**src/rtl/joy_adc_scheduler.sv**
```systemverilog
// Joystick ADC scan sequencer: round-robin conversions, per-channel sample store and debounced
// step pulses with hold/auto-repeat. Optional conversion timeout enabled by JOY_ADC_TIMEOUT_EN.
module joy_adc_scheduler #(
    parameter int          NUM_CH         = 2,
    parameter logic [11:0] HI_THRESH      = 12'h750,
    parameter logic [11:0] LO_THRESH      = 12'h500,
    parameter int          SETTLE_CYCLES  = 16,
    parameter int          HOLD_CYCLES    = 5000000,
    parameter int          REPEAT_CYCLES  = 2500000,
    parameter int          TIMEOUT_CYCLES = 1024
) (
    input  logic              clk,
    input  logic              reset_n,
    input  logic              enable,
    output logic [1:0]        adc_chan,
    output logic              adc_start,
    input  logic              adc_done,
    input  logic [11:0]       adc_data,
    output logic              sample_valid,
    output logic [1:0]        sample_chan,
    output logic [11:0]       sample_data,
    output logic [NUM_CH-1:0] step_up,
    output logic [NUM_CH-1:0] step_dn,
    output logic              adc_err,
    output logic [2:0]        dbg_state
);
    // Handshake: adc_start is a one-cycle request while adc_chan is stable; adc_done is a
    // one-cycle pulse qualifying adc_data and is only accepted in WAIT.
    typedef enum logic [2:0] {S_IDLE, S_SETTLE, S_START, S_WAIT, S_STORE} scan_state_e;
    typedef enum logic [1:0] {D_NEUTRAL, D_HELD_UP, D_HELD_DN} dir_e;

    localparam int MAXR = (HOLD_CYCLES > REPEAT_CYCLES) ? HOLD_CYCLES : REPEAT_CYCLES;
    localparam int RW   = $clog2(MAXR) + 1;
    localparam int MAXC = (SETTLE_CYCLES > TIMEOUT_CYCLES) ? SETTLE_CYCLES : TIMEOUT_CYCLES;
    localparam int CW   = $clog2(MAXC + 1);
    localparam logic [CW-1:0] SETTLE_LAST = CW'(SETTLE_CYCLES - 1);
    localparam logic [RW-1:0] HOLD_R      = RW'(HOLD_CYCLES);
    localparam logic [RW-1:0] REPEAT_R    = RW'(REPEAT_CYCLES);

    scan_state_e       state_q, state_d;
    logic [CW-1:0]     cnt_q, cnt_d;
    logic              chan_adv, latch;
    dir_e              dir_q [NUM_CH];
    dir_e              dir_d [NUM_CH];
    logic [RW-1:0]     rep_q [NUM_CH];
    logic [RW-1:0]     rep_d [NUM_CH];
    logic [NUM_CH-1:0] first_q, first_d;
    logic              is_up, is_dn;

    assign dbg_state    = state_q;
    assign adc_start    = (state_q == S_START);
    assign sample_valid = (state_q == S_STORE);
    assign is_up        = (sample_data > HI_THRESH);
    assign is_dn        = (sample_data < LO_THRESH);

`ifdef JOY_ADC_TIMEOUT_EN
    localparam logic [CW-1:0] TIMEOUT_LAST = CW'(TIMEOUT_CYCLES - 1);
    logic timeout, err_q;
    assign adc_err = err_q;
`else
    assign adc_err = 1'b0;
`endif

    always_comb begin
        state_d  = state_q;
        cnt_d    = cnt_q;
        chan_adv = 1'b0;
        latch    = 1'b0;
`ifdef JOY_ADC_TIMEOUT_EN
        timeout  = 1'b0;
`endif
        case (state_q)
            S_IDLE: if (enable) begin
                state_d = S_SETTLE;
                cnt_d   = '0;
            end
            S_SETTLE: if (cnt_q == SETTLE_LAST) begin
                state_d = S_START;
                cnt_d   = '0;
            end else begin
                cnt_d = cnt_q + 1'b1;
            end
            S_START: begin
                state_d = S_WAIT;
                cnt_d   = '0;
            end
            S_WAIT: if (adc_done) begin
                latch   = 1'b1;
                state_d = S_STORE;
            end
`ifdef JOY_ADC_TIMEOUT_EN
            // A missing answer skips this channel without touching its stored sample.
            else if (cnt_q == TIMEOUT_LAST) begin
                timeout  = 1'b1;
                chan_adv = 1'b1;
                cnt_d    = '0;
                state_d  = enable ? S_SETTLE : S_IDLE;
            end else begin
                cnt_d = cnt_q + 1'b1;
            end
`endif
            S_STORE: begin
                chan_adv = 1'b1;
                cnt_d    = '0;
                state_d  = enable ? S_SETTLE : S_IDLE;
            end
            default: state_d = S_IDLE;
        endcase
    end

    // Held counters run every cycle; the step decision is only taken for the stored channel.
    always_comb begin
        step_up = '0;
        step_dn = '0;
        first_d = first_q;
        for (int i = 0; i < NUM_CH; i++) begin
            dir_d[i] = dir_q[i];
            rep_d[i] = (dir_q[i] != D_NEUTRAL && rep_q[i] != {RW{1'b1}}) ? rep_q[i] + 1'b1 : rep_q[i];
            if (state_q == S_STORE && sample_chan == 2'(i)) begin
                if (!is_up && !is_dn) begin
                    dir_d[i] = D_NEUTRAL;
                    rep_d[i] = '0;
                end else if ((is_up && dir_q[i] == D_HELD_UP) || (is_dn && dir_q[i] == D_HELD_DN)) begin
                    if (rep_q[i] >= (first_q[i] ? HOLD_R : REPEAT_R)) begin
                        step_up[i] = is_up;
                        step_dn[i] = is_dn;
                        rep_d[i]   = '0;
                        first_d[i] = 1'b0;
                    end
                end else begin
                    step_up[i] = is_up;
                    step_dn[i] = is_dn;
                    dir_d[i]   = is_up ? D_HELD_UP : D_HELD_DN;
                    rep_d[i]   = '0;
                    first_d[i] = 1'b1;
                end
            end
        end
    end

    always_ff @(posedge clk or negedge reset_n) begin
        if (!reset_n) begin
            state_q     <= S_IDLE;
            cnt_q       <= '0;
            adc_chan    <= '0;
            sample_chan <= '0;
            sample_data <= '0;
            first_q     <= '0;
            for (int i = 0; i < NUM_CH; i++) begin
                dir_q[i] <= D_NEUTRAL;
                rep_q[i] <= '0;
            end
        end else begin
            state_q <= state_d;
            cnt_q   <= cnt_d;
            first_q <= first_d;
            for (int i = 0; i < NUM_CH; i++) begin
                dir_q[i] <= dir_d[i];
                rep_q[i] <= rep_d[i];
            end
            if (latch) begin
                sample_chan <= adc_chan;
                sample_data <= adc_data;
            end
            if (chan_adv)
                adc_chan <= (adc_chan == 2'(NUM_CH - 1)) ? 2'd0 : adc_chan + 2'd1;
        end
    end

`ifdef JOY_ADC_TIMEOUT_EN
    always_ff @(posedge clk or negedge reset_n) begin
        if (!reset_n)
            err_q <= 1'b0;
        else if (timeout)
            err_q <= 1'b1;
    end
`endif

endmodule

```
**config.mk**
```make
export PLATFORM = ihp-sg13g2
export DESIGN_NAME = joy_adc_scheduler
export DESIGN_NICKNAME = d
export VERILOG_FILES = /design/src/rtl/joy_adc_scheduler.sv
export SDC_FILE = /design/constraint.sdc
export NUM_CORES = 1
export LEC_CHECK = 0
export BUFFER_PORTS_ARGS = -buffer_cell sg13g2_buf_2
export CAP_MARGIN = 20
export CORE_ASPECT_RATIO = 1.25
export CORE_MARGIN = 20
export CORE_UTILIZATION = 50
export DETAILED_ROUTE_END_ITERATION = 10
export GPL_ROUTABILITY_DRIVEN = 1
export GPL_TIMING_DRIVEN = 0
export PLACE_DENSITY = 0.73
export SYNTH_ARGS = -nofsm -noshare
export SYNTH_HDL_FRONTEND = slang
export SYNTH_SLANG_ARGS = --single-unit
```
**constraint.sdc**
```tcl
create_clock -name clk -period 1.2 [get_ports clk]
set_input_delay 0 -clock clk [delete_from_list [all_inputs] [get_ports clk]]
set_output_delay 0 -clock clk [all_outputs]
set_load 0.05 [all_outputs]
```
**ihp-sg13g2_excerpts/config.mk**
```make
# Some lines of ihp-sg13g2/config.mk
# The design's config.mk overrides what is set with ?=.
export DONT_USE_CELLS += \
sg13g2_lgcp_1 \
sg13g2_sighold \
sg13g2_slgcp_1 \
sg13g2_dfrbp_2
export CORE_MARGIN ?= 17.5
export PLACE_DENSITY ?= 0.65
export MIN_ROUTING_LAYER    ?= Metal2
export MAX_ROUTING_LAYER    ?= Metal5
```
**ihp-sg13g2_excerpts/tech.lef**
```lef
# Some lines of ihp-sg13g2/lef/sg13g2_tech.lef
LAYER Metal1
  TYPE ROUTING ;
  DIRECTION HORIZONTAL ;
  PITCH 0.42 ;
  WIDTH 0.16 ;
END Metal1
LAYER Metal2
  TYPE ROUTING ;
  DIRECTION VERTICAL ;
  PITCH 0.48 ;
  WIDTH 0.20 ;
END Metal2
LAYER Metal3
  TYPE ROUTING ;
  DIRECTION HORIZONTAL ;
  PITCH 0.42 ;
  WIDTH 0.20 ;
END Metal3
LAYER Metal4
  TYPE ROUTING ;
  DIRECTION VERTICAL ;
  PITCH 0.48 ;
  WIDTH 0.20 ;
END Metal4
LAYER Metal5
  TYPE ROUTING ;
  DIRECTION HORIZONTAL ;
  PITCH 0.42 ;
  WIDTH 0.20 ;
END Metal5
# Some lines of ihp-sg13g2/lef/sg13g2_stdcell.lef
SITE CoreSite
  CLASS CORE ;
  SIZE 0.48 BY 3.78 ;
END CoreSite
```
**ihp-sg13g2_excerpts/setRC.tcl**
```tcl
# Some lines of ihp-sg13g2/setRC.tcl
# kohm/um and pF/um, for estimates until the routed wires are extracted.
set_layer_rc -layer Metal2 -resistance 2.53519E-03 -capacitance 1.69121E-04
set_layer_rc -layer Metal3 -resistance 1.54329E-03 -capacitance 1.82832E-04
set_layer_rc -layer Metal4 -resistance 6.31424E-04 -capacitance 1.66454E-04
set_layer_rc -layer Metal5 -resistance 6.84051E-04 -capacitance 8.57431E-05
set_wire_rc -signal -resistance 2.07259E-03 -capacitance 1.73072E-04
set_wire_rc -clock -resistance 2.48603E-03 -capacitance 1.44812E-04
```
**ihp-sg13g2_excerpts/cells.lib**
```liberty
/* Parts of the Liberty data used for synthesis and timing (excerpt, values as in the source).
   Cells: for some kinds of gate, the type with the most instances after synthesis (run 1). Some
   cells of the worst setup path after layout (run 1) are included. Some of that path's arcs have
   their delay table, in full. The other tables are samples, cut to their first index points.
   Everything else is left out. */
/* ihp-sg13g2/lib/sg13g2_stdcell_typ_1p20V_25C.lib */
library (sg13g2_stdcell_typ_1p20V_25C) {
  delay_model : table_lookup;
  capacitive_load_unit (1,pf);
  leakage_power_unit : "1pW";
  time_unit : "1ns";
  voltage_unit : "1V";
  nom_temperature : 25;
  nom_voltage : 1.2;
  operating_conditions (sg13g2_stdcell_typ_1p20V_25C) {
    process : 1;
    temperature : 25;
    voltage : 1.2;
  }
  lu_table_template (TIMING_DELAY_7x7ds1) {
    variable_1 : input_net_transition;
    variable_2 : total_output_net_capacitance;
  }
  power_lut_template (passive_POWER_7x1ds1) {
    variable_1 : input_transition_time;
  }
  cell (sg13g2_a21oi_1) {
    area : 9.072;
    cell_leakage_power : 114.477;
    pin (Y) {
      direction : "output";
      function : "!((A1*A2)+B1)";
    }
    pin (A1) {
      direction : "input";
      capacitance : 0.00301392;
    }
    pin (A2) {
      direction : "input";
      capacitance : 0.00304949;
    }
    pin (B1) {
      direction : "input";
      capacitance : 0.00287829;
    }
  }
  cell (sg13g2_buf_2) {
    area : 9.072;
    pin (X) {
      direction : "output";
      function : "A";
      timing () {
        related_pin : "A";
        timing_sense : positive_unate;
        timing_type : combinational;
        cell_rise (TIMING_DELAY_7x7ds1) {
          index_1 ("0.0186, 0.0966, 0.174, 0.3294, 0.6408, 1.263, 2.5074");
          index_2 ("0.001, 0.0468, 0.078, 0.1296, 0.216, 0.36, 0.6");
          values ( \
            "0.0560683, 0.126202, 0.169967, 0.241918, 0.362315, 0.562233, 0.895548", \
            "0.0935084, 0.164723, 0.20844, 0.280341, 0.400506, 0.601202, 0.934418", \
            "0.117733, 0.190429, 0.234213, 0.306203, 0.42641, 0.626761, 0.960431", \
            "0.152792, 0.229717, 0.272788, 0.344359, 0.46425, 0.664215, 0.997503", \
            "0.200937, 0.287749, 0.330368, 0.401223, 0.520785, 0.719891, 1.05289", \
            "0.26609, 0.368462, 0.411913, 0.48229, 0.601108, 0.800279, 1.13212", \
            "0.354724, 0.48041, 0.528316, 0.600564, 0.719995, 0.917843, 1.24889" \
          );
        }
      }
    }
    pin (A) {
      direction : "input";
      capacitance : 0.00261926;
    }
  }
  cell (sg13g2_buf_4) {
    area : 14.5152;
    pin (X) {
      direction : "output";
      function : "A";
      timing () {
        related_pin : "A";
        timing_sense : positive_unate;
        timing_type : combinational;
        cell_rise (TIMING_DELAY_7x7ds1) {
          index_1 ("0.0186, 0.0966, 0.174, 0.3294, 0.6408, 1.263, 2.5074");
          index_2 ("0.001, 0.0936, 0.156, 0.2592, 0.432, 0.72, 1.2");
          values ( \
            "0.0708627, 0.146472, 0.190494, 0.262318, 0.382614, 0.582578, 0.915767", \
            "0.112562, 0.189354, 0.233147, 0.305124, 0.425221, 0.625319, 0.958699", \
            "0.142069, 0.221334, 0.264958, 0.336668, 0.456993, 0.657009, 0.989728", \
            "0.186016, 0.270647, 0.313167, 0.384914, 0.504516, 0.704125, 1.03711", \
            "0.250398, 0.343617, 0.387176, 0.458528, 0.576566, 0.774763, 1.10751", \
            "0.343592, 0.452729, 0.497676, 0.567669, 0.685707, 0.882699, 1.21466", \
            "0.476174, 0.609273, 0.659483, 0.731131, 0.84833, 1.04444, 1.3752" \
          );
        }
      }
    }
    pin (A) {
      direction : "input";
      capacitance : 0.00370215;
    }
  }
  cell (sg13g2_dfrbpq_1) {
    area : 48.9888;
    cell_leakage_power : 510.516;
    pin (Q) {
      direction : "output";
      function : "IQ";
    }
    pin (CLK) {
      direction : "input";
      capacitance : 0.00276968;
      internal_power () {
        rise_power (passive_POWER_7x1ds1) {
          index_1 ("0.0186, 0.0966");
          values ( \
            "0.0110468, 0.0106605" \
          );
        }
      }
    }
    pin (D) {
      direction : "input";
      capacitance : 0.00141962;
    }
    pin (RESET_B) {
      direction : "input";
      capacitance : 0.00508666;
    }
    ff (IQ,IQN) {
      clear : "RESET_B'";
      clocked_on : "CLK";
      next_state : "D";
    }
  }
  cell (sg13g2_dfrbpq_2) {
    area : 50.8032;
    pin (Q) {
      direction : "output";
      function : "IQ";
      timing () {
        related_pin : "CLK";
        timing_sense : non_unate;
        timing_type : rising_edge;
        cell_rise (TIMING_DELAY_7x7ds1) {
          index_1 ("0.0186, 0.0966, 0.174, 0.3294, 0.6408, 1.263, 2.5074");
          index_2 ("0.001, 0.0468, 0.078, 0.1296, 0.216, 0.36, 0.6");
          values ( \
            "0.167479, 0.239245, 0.282804, 0.354412, 0.474129, 0.673521, 1.006", \
            "0.205028, 0.276785, 0.320311, 0.392013, 0.511729, 0.711206, 1.04357", \
            "0.230715, 0.302456, 0.345941, 0.417511, 0.537241, 0.736556, 1.0695", \
            "0.269105, 0.340814, 0.384362, 0.455974, 0.575667, 0.774967, 1.10725", \
            "0.3243, 0.396061, 0.439583, 0.511148, 0.630938, 0.830225, 1.16242", \
            "0.400433, 0.47233, 0.515871, 0.587529, 0.707205, 0.906748, 1.23883", \
            "0.502744, 0.575123, 0.618683, 0.690349, 0.810033, 1.00941, 1.34157" \
          );
        }
      }
    }
    pin (CLK) {
      direction : "input";
      capacitance : 0.00277906;
    }
    pin (D) {
      direction : "input";
      capacitance : 0.00142328;
    }
    pin (RESET_B) {
      direction : "input";
      capacitance : 0.00513072;
    }
    ff (IQ,IQN) {
      clear : "RESET_B'";
      clocked_on : "CLK";
      next_state : "D";
    }
  }
  cell (sg13g2_nor2_1) {
    area : 7.2576;
    cell_leakage_power : 82.9235;
    pin (Y) {
      direction : "output";
      function : "!(A+B)";
    }
    pin (A) {
      direction : "input";
      capacitance : 0.00304068;
    }
    pin (B) {
      direction : "input";
      capacitance : 0.00291906;
    }
  }
}
```
# --- After elaboration in Yosys (flattened, before gate mapping) ---
# Cells that the tools add are included.
op_classes:
  addsub: 4
  n_mul: 0
  div: 0
  magnitude_cmp: 4
  eq_ne: 20
  n_shift: 0
  n_mux: 49
  bitwise_logic: 1
  reduce_logical: 25
ops:
  columns: ["cell", "count"]
  rows:
  - ["two-way mux 24 bit", 10]
  - ["adder 24 x 1 -> 24 bit, second input constant", 2]
  - ["greater-or-equal comparator 24 x 23 -> 1 bit", 2]
  - ["!= test 24 bit, second input constant", 2]
  - ["two-way mux 23 bit", 2]
  - ["one-hot mux 11 bit (3 select lines)", 1]
  - ["two-way mux 1 bit", 24]
  - ["two-way mux 11 bit", 2]
  - ["one-hot mux 3 bit (5 select lines)", 1]
  - ["> comparator 12 x 11 -> 1 bit, second input constant", 1]
  - ["< comparator 12 x 11 -> 1 bit, second input constant", 1]
  - ["two-way mux 2 bit", 6]
  - ["adder 11 x 1 -> 11 bit, second input constant", 1]
  - ["== test 11 x 4 -> 1 bit, second input constant", 1]
  - ["!= test 2 bit, second input constant", 5]
  - ["logical AND 1 bit", 9]
  - ["two-way mux 3 bit", 3]
  - ["AND reduction 3 bit", 3]
  - ["== test 2 x 1 -> 1 bit, second input constant", 4]
  - ["== test 3 x 2 -> 1 bit, second input constant", 2]
  - ["AND reduction 2 bit", 3]
  - ["== test 2 bit, second input constant", 2]
  - ["!= test 2 x 1 -> 1 bit, second input constant", 2]
  - ["nonzero test 2 bit", 2]
  - ["other kinds (10)", 12]
totals:
  regBits: 84
  latch_bits: 0
  ram_bits: 0
  romBits: 0
  out_inout_bits: 26
  word_cells: 114
  n_memories: 0

# --- Longest topological paths before layout ---
# Gate-level depths: netlist (run 1).
logic_depth:
  word_depth: 7
  mapped_depth: 11

# --- Least setup slack after synthesis (run 1) ---
# No wires, ideal clock.
synth_timing:
  kind: "reg-to-output"
  startpoint: "register state_q[0] (netlist: dbg_state[0])"
  endpoint: "output step_dn[1]"
  arrival_time_ns: 1.500
  t_required_ns: 1.200
  path_slack_ns: -0.300
  path_stages_with_launch: 12
  n_path_buf: 4
  path_cell_list: "dfrbpq_1 > buf_4 > nor2_2 > nand2_2 > inv_2 > and3_1 > buf_2 > nand3_1 > o21ai_1 > buf_4 > buf_8 > and2_1"
synth_via:
  elab_chain_cells: 3
synth_lines:
  columns: ["item", "line", "text"]
  rows:
  - ["start, declared", "40", "scan_state_e state_q, state_d;"]
  - ["start signal, assigned", "154", "state_q <= state_d;"]
  - ["== test 3 bit", null, null]
  - ["via sample_valid", "19", "output logic sample_valid,"]
  - ["logical AND 1 bit", "119", "if (state_q == S_STORE && sample_chan == 2'(i)) begin"]
  - ["two-way mux 1 bit", "119", null]
  - ["end, declared", "23", "output logic [NUM_CH-1:0] step_dn,"]
# The timed path passes the listed nets, and every way through them passes these cells.

# --- Final worst setup path (run 1) ---
layout_timing:
  startpoint: "register sample_data[1]"
  endpoint: "output sample_data[1]"
layout_lines:
  columns: ["item", "line", "text"]
  rows:
  - ["start, declared", "21", "output logic [11:0] sample_data,"]
  - ["start signal, assigned", "163", "sample_data <= adc_data;"]
# No word-level cell between the ends.

# --- The excerpt's cells in the synthesized netlist (run 1) ---
synth_cells_by_type:
  columns: ["lib_cell", "count", "area_um2"]
  rows:
  - ["dfrbpq_1", 84, 4115.1]
  - ["nor2_1", 61, 442.7]
  - ["a21oi_1", 34, 308.4]
  - ["buf_2", 10, 90.7]
  - ["buf_4", 7, 101.6]
  - ["other types (33)", 308, 3392.7]
  - ["all cells", 504, 8451.2]

# --- Slew, load and delay along the final worst setup path (run 1) ---
# With extracted wires. A load is pins plus wire; the timer also models wire resistance, so a delay can differ from the table's value at that load.
layout_launch:
  kind: "reg-to-output"
  launch_clk_at_ns: 0.2959
layout_arcs:
  columns: ["lib_cell", "arc", "edges", "input_wire_delay_ns", "input_transition_ns", "fanout", "load_pF", "cell_delay_ns"]
  rows:
  - ["dfrbpq_2", "CLK->Q", "rise->rise", 0.0000, 0.0289, 2, 0.0211, 0.2037]
  - ["buf_1", "A->X", "rise->rise", 0.0003, 0.0548, 1, 0.0088, 0.0880]
  - ["buf_1", "A->X", "rise->rise", 0.0001, 0.0452, 1, 0.0058, 0.0751]
  - ["buf_1", "A->X", "rise->rise", 0.0001, 0.0335, 1, 0.0098, 0.0819]
  - ["buf_1", "A->X", "rise->rise", 0.0002, 0.0488, 1, 0.0103, 0.0897]
  - ["buf_1", "A->X", "rise->rise", 0.0002, 0.0508, 1, 0.0082, 0.0844]
  - ["buf_1", "A->X", "rise->rise", 0.0001, 0.0427, 1, 0.0062, 0.0752]
  - ["buf_1", "A->X", "rise->rise", 0.0001, 0.0349, 1, 0.0031, 0.0627]
  - ["buf_1", "A->X", "rise->rise", 0.0000, 0.0231, 1, 0.0049, 0.0631]
  - ["buf_1", "A->X", "rise->rise", 0.0001, 0.0295, 1, 0.0054, 0.0674]
  - ["buf_1", "A->X", "rise->rise", 0.0000, 0.0317, 1, 0.0056, 0.0689]
  - ["buf_1", "A->X", "rise->rise", 0.0001, 0.0325, 1, 0.0030, 0.0616]
  - ["buf_1", "A->X", "rise->rise", 0.0000, 0.0229, 1, 0.0047, 0.0623]
  - ["buf_2", "A->X", "rise->rise", 0.0000, 0.0285, 2, 0.0102, 0.0749]
  - ["buf_4", "A->X", "rise->rise", 0.0001, 0.0320, 1, 0.0536, 0.1206]
layout_capture:
  arrival_time_ns: 1.5776
  t_required_ns: 1.2000
  path_slack_ns: -0.3776

==> results.yml, run 1 <==
run_status:
  status: "finished with violations"
  failed_checks: "fanout limit, setup timing"
worst_setup_path:
  crit_arrival_ns: 1.58
  critPathKind: "reg2out"
  end_kind: "output port"
  startpoint_type: "flip-flop"
  worst-path-max-fanout: 2
  critPathRequiredTime_ns: 1.20
  ff2ff_setup_slack_ns: -0.23
die:
  tap_cells: 0
  start_util_pct: 52.2
  die_y_um: 185
  row_count: 37
  io_pins: 42
  core-area_sq_um: 16200
  die-area_sq_um: 29000
  die_width_um: 156
synthesis:
  yosysTopAreaCell: "dfrbpq_1"
  yosysWarningCount: 1
  yosysUniqueCellTypes: 38
  synth_seq_cells: 84
  synthesis.nets: 520
  synth_ff_type: "dfrbpq_1"
  synth_area_leaders: "dfrbpq_1 49%, nor2_1 5.2%, xor2_1 4.3%, a21oi_1 3.6%, xnor2_1 3.3%"
  yosysSeqAreaShare_pct: 48.7
  avgSynthCellArea_sq_um: 16.8
  netlist_instances: 504
  synth_top_area_share_pct: 48.7
  syn_area_sq_um: 8450
clocking:
  clkLatencyLatePin_ns: 0.30
  htreeDepth: 4
  clockRootBuffer: "buf_8"
  cts_made_buffers: 17
  clock_sinks: 84
  cts_buffer_depth: 2
  cts_tree: "built"
  cts.clk_slew.worst_paths_ns: 0.03
final_layout:
  diodes: 0
  drive_gt1_share_pct: 33.6
  nNetsFinal: 706
  layout_common_cells: "83 x buf_1, 59 x buf_2, 50 x dfrbpq_1, 42 x nor2_1, 34 x dfrbpq_2"
  layout_commonest_cell: "buf_1"
  areaGrowthSynthToFinish_pct: 40.2
timing:
  setup_viol: 60
  period_needed_ns: 1.58
  drv_fanout: 1
  finClkSkew_ns: 0.00458
  tightest_slew_ns: 0.248
  hold_viol_final: 0
  fmaxAchievable_mhz: 634
  rsz0062_at_grt: "yes"
  relSlewSlack_pct: 90.1
  whs_ns: 0.0536
  period_share_pct: 131
  timing.final.ws_setup_ns: -0.378
  drv_slew: 0
global_route:
  grtUsageTotal_pct: 8.16
  grt_busiest_layer: "Metal2"
  grt_pass1_wl_um: 26600
  grt_use_metal2_pct: 23.3
  use_metal4_pct: 0.239
  grt_max_degree: 17
  grt_pass1_vias: 4076
  gr-total-overflow: 0
  antenna_found_initial: 0
  grt_use_metal3_pct: 10.7
placed_design:
  port_buffers: 40
  pre_cts_ws_ns: -0.349
  hpwlAfterDp_um: 11100
  gp_congestion: 0.511
detailed_routing:
  metal3_length_um: 6400
  wl_per_cell_um: 26.2
  via_count: 4446
  drtIter0Drc: 323
  wl_metal2_um: 10700
  drc: 0
  wl_metal4_um: 1380
  wl_um: 18500
  dr.pass1.iters: 5
  vias_per_cell: 6.32
  ant_nets: 0
power_and_ir_drop:
  vdd_drop_max_uv: 10500
  power.density_nw_per_um2: 578
  p_leak_nw: 391
min_path:
  hold_path_class: "in2reg"
flow_run:
  drv_cap: 0
-- registers in the layout, summed over array words and instances, names as in the netlist --
register / flops
adc_chan: 2
cnt_q: 11
dbg_state: 3
dir_q: 4
first_q: 2
rep_q: 48
sample_chan: 2
sample_data: 12
-- where the power goes --
group	internal, mW	switching [mW]	total (mW)
registers	3.77	0	3.77
logic	0.0431	0.0574	0.101
clock network	2.05	0.932	2.98
-- final timing paths --
| check | start | to | cells past startpoint |
|---|---|---|---|
| max reg2reg | dbg_state[1]$_DFFE_PN0P_ | cnt_q[7]$_DFFE_PN0P_ | 10 |
| min in group asynchronous | reset_n | rep_q[25]$_DFF_PN0_ | 3 |
| max | sample_data[1]$_DFFE_PN0P_ | sample_data[1] | 14 |
| min reg2reg | adc_chan[1]$_DFFE_PN0P_ | adc_chan[1]$_DFFE_PN0P_ | 2 |
| min | enable | dbg_state[0]$_DFFE_PN0P_ | 5 |
| max in group asynchronous | reset_n | cnt_q[8]$_DFFE_PN0P_ | 5 |
-- logic make-up after synthesis --
group | Yosys count | share of synthesized area (%)
buf+inv | 55 | 6.38
other cells | 1 | 0.0859
flops | 84 | 48.7
mux | 14 | 3.01
xor+xnor | 44 | 7.56
compound gates | 88 | 10.6
simple gates | 218 | 23.7
-- metal layers --
| metal | share of wire [%] | vias up |
|---|---|---|
| Metal4 | 7.5 | 0 |
| Metal1 | - | 2173 |
| Metal2 | 58 | 2065 |
| Metal3 | 35 | 208 |
| Metal5 | 0 | - |
-- layout make-up --
type	instances	area (sq um)
fillers	650	4330
flip-flops and latches	84	4180
multi-input cells	364	4070
repair buffers	176	2250
clock buffers	20	771
plain buffers	21	361
inverters	25	147
clock inverters	12	65.3
tie cells	1	7.26
-- synth_stat cells (all sizes together), types with 2 or more instances --
library cell	instances
or3	3
a221oi	3
o21ai	28
a21oi	39
nand2b	12
and3	9
xor2	25
nand2	33
dfrbpq	84
nor3	15
a22oi	7
nand3	22
nor2b	15
nand4	19
or2	6
inv	25
and2	6
or4	2
mux2	14
buf	30
nor4	11
a21o	11
nor2	63
xnor2	19
-- critical path: stages, from the launching register on --
cell      delay, ns
dfrbpq_2       0.20
buf_1          0.09
buf_1          0.08
buf_1          0.08
buf_1          0.09
buf_1          0.08
buf_1          0.08
buf_1          0.06
buf_1          0.06
buf_1          0.07
buf_1          0.07
buf_1          0.06
buf_1          0.06
buf_2          0.07
buf_4          0.12
-- metrics by stage --
stage	setup TNS (ns)	instances	cell area [sq um]	utilization [%]	total power [mW]
2_1_floorplan	-2.56	504	8580	-	3.80
3_3_place_gp	-11.46	544	8940	55.3	3.86
3_5_place_dp	-13.19	568	9120	56.4	3.87
4_1_cts	-8.33	671	11200	69.5	6.89
5_1_grt	-13.84	703	11800	73.2	7.02
6_report	-9.56	703	11800	73.2	6.85
-- what timing repair did --
item | CTS | global route
pin swaps | 47 | 41
endpoints found under the setup margin | 63 | 71
gates resized for setup | 104 | 83
setup buffers | 67 | 49
hold buffers | 13 | 0
hold endpoints to repair | 13 | 0
(Power assumes the default switching activity.)
==> run 2, diff against run 1 <==
PLACE_DENSITY = 0.7   (was 0.73)
clock period = 1.6 ns   (was 1.2 ns; I/O delays follow)
==> run 2 against run 1 <==
Effect of this change:
- critical path depth shrank 2
- the flow finishes with violations (fanout limit)
- clock power shrank 26%
- total power shrank 26%
- die area is the same
- highest routed layer unchanged
- via count shrank 12%
==> results.yml, run 2 (synthesis results as in run 1) <==
timing:
  fmaxAchievable_mhz: 644
  setup_viol: 0
  drv_slew: 0
  whs_ns: 0.0560
  fin_setup_tns_ns: 0
  relSlewSlack_pct: 87.5
  drv_fanout: 1
  period_share_pct: 97.1
  tightest_slew_ns: 0.314
  finClkSkew_ns: 0.0130
  hold_viol_final: 0
  rsz0062_at_grt: "yes"
  period_needed_ns: 1.55
final_layout:
  layout_commonest_cell: "dfrbpq_1"
  diodes: 0
  final_core_util_pct: 64.4
  largest_reg_flops: 48
  num-fill-cells: 811
  nNetsFinal: 650
  layout_common_cells: "76 x dfrbpq_1, 61 x nor2_1, 61 x buf_1, 48 x buf_2, 36 x inv_1"
  top_regs: "rep_q (48), sample_data (12), cnt_q (11)"
  drive_gt1_share_pct: 18.2
  areaGrowthSynthToFinish_pct: 23.3
  regMostFlops: "rep_q"
  post-route-cell-area_sq_um: 10400
global_route:
  grt_pass1_wl_um: 24000
  gr-total-overflow: 0
  antenna_found_initial: 0
  grt_max_degree: 17
  grtUsageTotal_pct: 7.28
  grt_pass1_vias: 3839
detailed_routing:
  drc: 0
  drtIter0Drc: 180
  wl_per_cell_um: 23.3
  via_count: 3923
  dr.pass1.iters: 4
  vias_per_cell: 6.09
  wl_um: 15000
  ant_nets: 0
die:
  die-area_sq_um: 29000
  start_util_pct: 52.2
  tap_cells: 0
  die_y_um: 185
  row_count: 37
  die_width_um: 156
  core-area_sq_um: 16200
  io_pins: 42
power_and_ir_drop:
  p_seq_share_pct: 55.4
  switching_share_pct: 14.2
  clkPwrFrac_pct: 43.2
  p_leak_nw: 431
  p_switching_mw: 0.723
  power.density_nw_per_um2: 489
  fin_total_pwr_mw: 5.10
  vdd_drop_max_uv: 14600
  power.internal_mw: 4.37
  p_comb_share_pct: 1.4
clocking:
  cts.clk_slew.worst_paths_ns: 0.03
  cts_tree: "built"
  clkLatencyLatePin_ns: 0.30
  cts_buffer_depth: 2
  clockRootBuffer: "buf_8"
  clock_sinks: 84
  htreeDepth: 4
  cts_made_buffers: 17
run_status:
  status: "finished with violations"
  failed_checks: "fanout limit"
placed_design:
  port_buffers: 40
  hpwlAfterDp_um: 10700
  gp_congestion: 0.486
  placed_cell_area_sq_um: 9000
worst_setup_path:
  startpoint_type: "flip-flop"
  crit_arrival_ns: 1.55
  worst-path-max-fanout: 6
  end_kind: "output port"
  critPathKind: "reg2out"
  critPathRequiredTime_ns: 1.60
flow_run:
  drv_cap: 0
min_path:
  hold_path_class: "in2async"
[run 2: cell types whose count changed in the layout (fill, tap and decap cells not counted), sizes merged]
cell	previous run	this run
buf	204	145
[run 2: final timing paths]
check                           cells after the start                      from                    endpoint  slack (ns)
worst max-delay path                               12  dbg_state[0]$_DFFE_PN0P_                  step_dn[1]        0.05
worst min-delay path                                2                   reset_n  sample_data[8]$_DFFE_PN0P_        0.06
worst max register to register                      9       rep_q[24]$_DFF_PN0_         rep_q[38]$_DFF_PN0_        0.10
worst min register to register                      2   adc_chan[1]$_DFFE_PN0P_     adc_chan[1]$_DFFE_PN0P_        0.28
max in group asynchronous                           4                   reset_n  sample_data[1]$_DFFE_PN0P_        0.98
min in group clk                                    5                    enable    dbg_state[0]$_DFFE_PN0P_        0.07
[run 2: power by group through the flow]
stage               sequential (mW)  clock [mW]  combinational, mW
floorplan                      2.85           0            0.00359
global placement               2.85           0             0.0417
detailed placement             2.85           0             0.0523
CTS                            2.82        2.23             0.0732
global route                   2.82        2.33             0.0794
finish                         2.82        2.20             0.0725
[run 2: per-stage QoR]
stage / instances / setup WS [ns]
after floorplan: 504 / 0.100
after global placement: 544 / 0.204
after detailed placement: 569 / 0.00916
after CTS: 630 / -0.00276
after global routing: 644 / -0.0850
final: 644 / 0.0472
[run 2: what timing repair did]
item                       CTS  global route
hold endpoints to repair    14             0
setup buffers               21            17
setup endpoints to repair    5            27
resized for setup           11            20
hold buffers                13             0
pin swaps                    7            14
[run 2: cell type report]
type | instances | area [sq um] | area share (%)
buffer | 29 | 410 | 3.93
clock buffer | 17 | 749 | 7.19
clock inverter | 12 | 65.3 | 0.627
inverter | 25 | 138 | 1.32
multi-input combinational | 364 | 3820 | 36.6
sequential | 84 | 4130 | 39.6
tie | 1 | 7.26 | 0.0696
timing repair buffer | 112 | 1100 | 10.6
[run 2: critical path: stages (launching register included)]
cell and delay [ns]:
dfrbpq_2 0.19, buf_8 0.08, nor2_2 0.09, nand2_2 0.08, inv_2 0.04, and3_2 0.15
nand3_1 0.08, o21ai_1 0.11, buf_4 0.12, buf_8 0.07, buf_16 0.06, and2_2 0.10
buf_8 0.09
[run 2: metal layers]
metal	share of wire [%]	wire length (um)	vias to the layer above	global-route usage (%)
Metal1	-	-	2060	-
Metal2	59	8800	1772	20.0
Metal3	37	5540	91	9.97
Metal4	4.3	644	0	0.382
Metal5	0	0	-	0
==> run 3, diff against run 2 <==
BUFFER_PORTS_ARGS = -buffer_cell sg13g2_buf_4   (was -buffer_cell sg13g2_buf_2)
==> run 3 against run 2 <==
Effect of this change:
- the run ends with fanout limit, setup timing unresolved
- via count is 1.9% higher
- sequential power about the same
- sequential cell count unchanged
- sequential share of layout area fell by 0.67 points
- largest power group unchanged
==> results.yml, run 3 (synthesis results as in run 1) <==
clocking:
  clock_sinks: 84
  htreeDepth: 4
  cts_made_buffers: 17
  clockRootBuffer: "buf_8"
  cts.clk_slew.worst_paths_ns: 0.03
  cts_tree: "built"
  clkLatencyLatePin_ns: 0.30
  cts_buffer_depth: 2
worst_setup_path:
  critPathKind: "reg2out"
  slowest_delay_ns: 0.21
  crit_family: "buffers and inverters"
  startpoint_type: "flip-flop"
  end_kind: "output port"
  worstPathCellList: "nor3_1 -> o21ai_1 -> buf_1 -> nand3b_1 -> a22oi_1 -> o21ai_1 -> buf_4 -> buf_8 -> buf_16 -> and2_2 -> buf_8"
  critPathRequiredTime_ns: 1.60
  cpMaxStageDelayCell: "dfrbpq_1"
  worst-path-max-fanout: 4
  crit_arrival_ns: 1.61
  path_buf_inv: 5
timing:
  relSlewSlack_pct: 87.0
  drv_slew: 0
  finClkSkew_ns: 0.00723
  timing.final.ws_setup_ns: -0.0121
  drv_fanout: 1
  tightest_slew_ns: 0.326
  fmaxAchievable_mhz: 620
  whs_ns: 0.0475
  period_needed_ns: 1.61
  rsz0062_at_grt: "yes"
  period_share_pct: 101
  hold_viol_final: 0
  setup_viol: 2
final_layout:
  drive_gt1_share_pct: 18.7
  num-fill-cells: 804
  diodes: 0
  areaGrowthSynthToFinish_pct: 25.5
  final_core_util_pct: 65.5
  layout_common_cells: "76 x dfrbpq_1, 60 x nor2_1, 60 x buf_1, 44 x buf_4, 35 x inv_1"
  nNetsFinal: 648
  top_regs: "rep_q (48), sample_data (12), cnt_q (11)"
  regMostFlops: "rep_q"
  instances_no_fill: 642
  layout_commonest_cell: "dfrbpq_1"
  largest_reg_flops: 48
placed_design:
  hpwlAfterDp_um: 11100
  gp_congestion: 0.491
  pre_cts_ws_ns: -0.0181
  dp.cells: 568
  port_buffers: 40
detailed_routing:
  via_count: 3996
  drc: 0
  wl_metal2_um: 9150
  metal3_length_um: 5830
  vias_per_cell: 6.22
  dr.pass1.iters: 4
  drtIter0Drc: 257
  ant_nets: 0
  wl_um: 15600
  wl_per_cell_um: 24.3
  wl_metal4_um: 629
run_status:
  status: "finished with violations"
  failed_checks: "fanout limit, setup timing"
global_route:
  antenna_found_initial: 0
  grtUsageTotal_pct: 7.60
  gr-total-overflow: 0
  grt_pass1_vias: 3926
  grt_max_degree: 17
  grt_pass1_wl_um: 24800
die:
  core-area_sq_um: 16200
  row_count: 37
  io_pins: 42
  start_util_pct: 52.2
  die_width_um: 156
  die_y_um: 185
  tap_cells: 0
  die-area_sq_um: 29000
power_and_ir_drop:
  fin_total_pwr_mw: 5.11
  switching_share_pct: 14.3
  clkPwrFrac_pct: 43.2
  power.density_nw_per_um2: 482
  p_leak_nw: 425
  p_switching_mw: 0.732
  p_seq_share_pct: 55.2
  p_comb_share_pct: 1.6
  vdd_drop_max_uv: 11300
  power.internal_mw: 4.38
flow_run:
  drv_cap: 0
min_path:
  hold_path_class: "in2reg"
==> run 3: changes by cell type in the layout (fill, tap and decap cells not counted), sizes merged <==
cell | before | now
buf | 145 | 143
==> run 3: layout make-up <==
cell class	count	area, sq um	share of cell area (%)
clock buffers	17	749	7.07
plain buffers	25	365	3.44
tie cells	1	7.26	0.0684
inverters	25	140	1.32
repair buffers	114	1320	12.4
multi-input cells	364	3830	36.1
clock inverters	12	65.3	0.616
flip-flops and latches	84	4130	38.9
==> run 3: path summary, 6_finish.rpt <==
kind                                             from                         end  slack, ns  depth (start not counted)
setup / recovery           sample_data[7]$_DFFE_PN0P_                  step_dn[1]      -0.01                         11
hold / removal                                 enable    dbg_state[0]$_DFFE_PN0P_       0.05                          5
setup reg to reg           sample_data[7]$_DFFE_PN0P_         rep_q[36]$_DFF_PN0_       0.07                          9
hold reg to reg               adc_chan[1]$_DFFE_PN0P_     adc_chan[1]$_DFFE_PN0P_       0.28                          2
max in group asynchronous                     reset_n  sample_data[0]$_DFFE_PN0P_       0.97                          4
min in group asynchronous                     reset_n         rep_q[15]$_DFF_PN0_       0.06                          2
==> run 3: timing repair <==
| item | CTS | global route |
|---|---|---|
| resized for setup | 15 | 18 |
| endpoints found under the hold margin | 14 | 0 |
| pin swaps | 7 | 9 |
| setup buffers | 14 | 23 |
| hold buffers | 13 | 0 |
| endpoints found under the setup margin | 8 | 35 |
==> run 3: worst reg2reg max path: stages, from the launching register on <==
cell and delay, ns:
dfrbpq_1 0.21, nor3_1 0.17, o21ai_1 0.14, nor2b_2 0.13, a22oi_1 0.15, a21o_1 0.13
buf_8 0.09, buf_4 0.09, buf_1 0.18, a21oi_1 0.11
==> run 3: stage by stage <==
stage | setup TNS [ns] | cell area, sq um
3_5_place_dp | -0.0304 | 9210
3_3_place_gp | 0 | 9030
2_1_floorplan | 0 | 8450
6_report | -0.0178 | 10600
5_1_grt | -0.440 | 10600
4_1_cts | -0.00374 | 10400
==> run 3: per-layer routing <==
metal	share of wire (%)	track usage, %
Metal2	59	22.0
Metal5	0	0
Metal4	4.0	0
Metal3	37	9.89
==> run 3: power by group through the flow <==
| stage | sequential (mW) | combinational (mW) | clock (mW) |
|---|---|---|---|
| after global routing | 2.82 | 0.0880 | 2.33 |
| after CTS | 2.82 | 0.0817 | 2.24 |
| after global placement | 2.85 | 0.0497 | 0 |
| after detailed placement | 2.85 | 0.0607 | 0 |
| after floorplan | 2.85 | 0.00359 | 0 |
| final | 2.82 | 0.0816 | 2.21 |
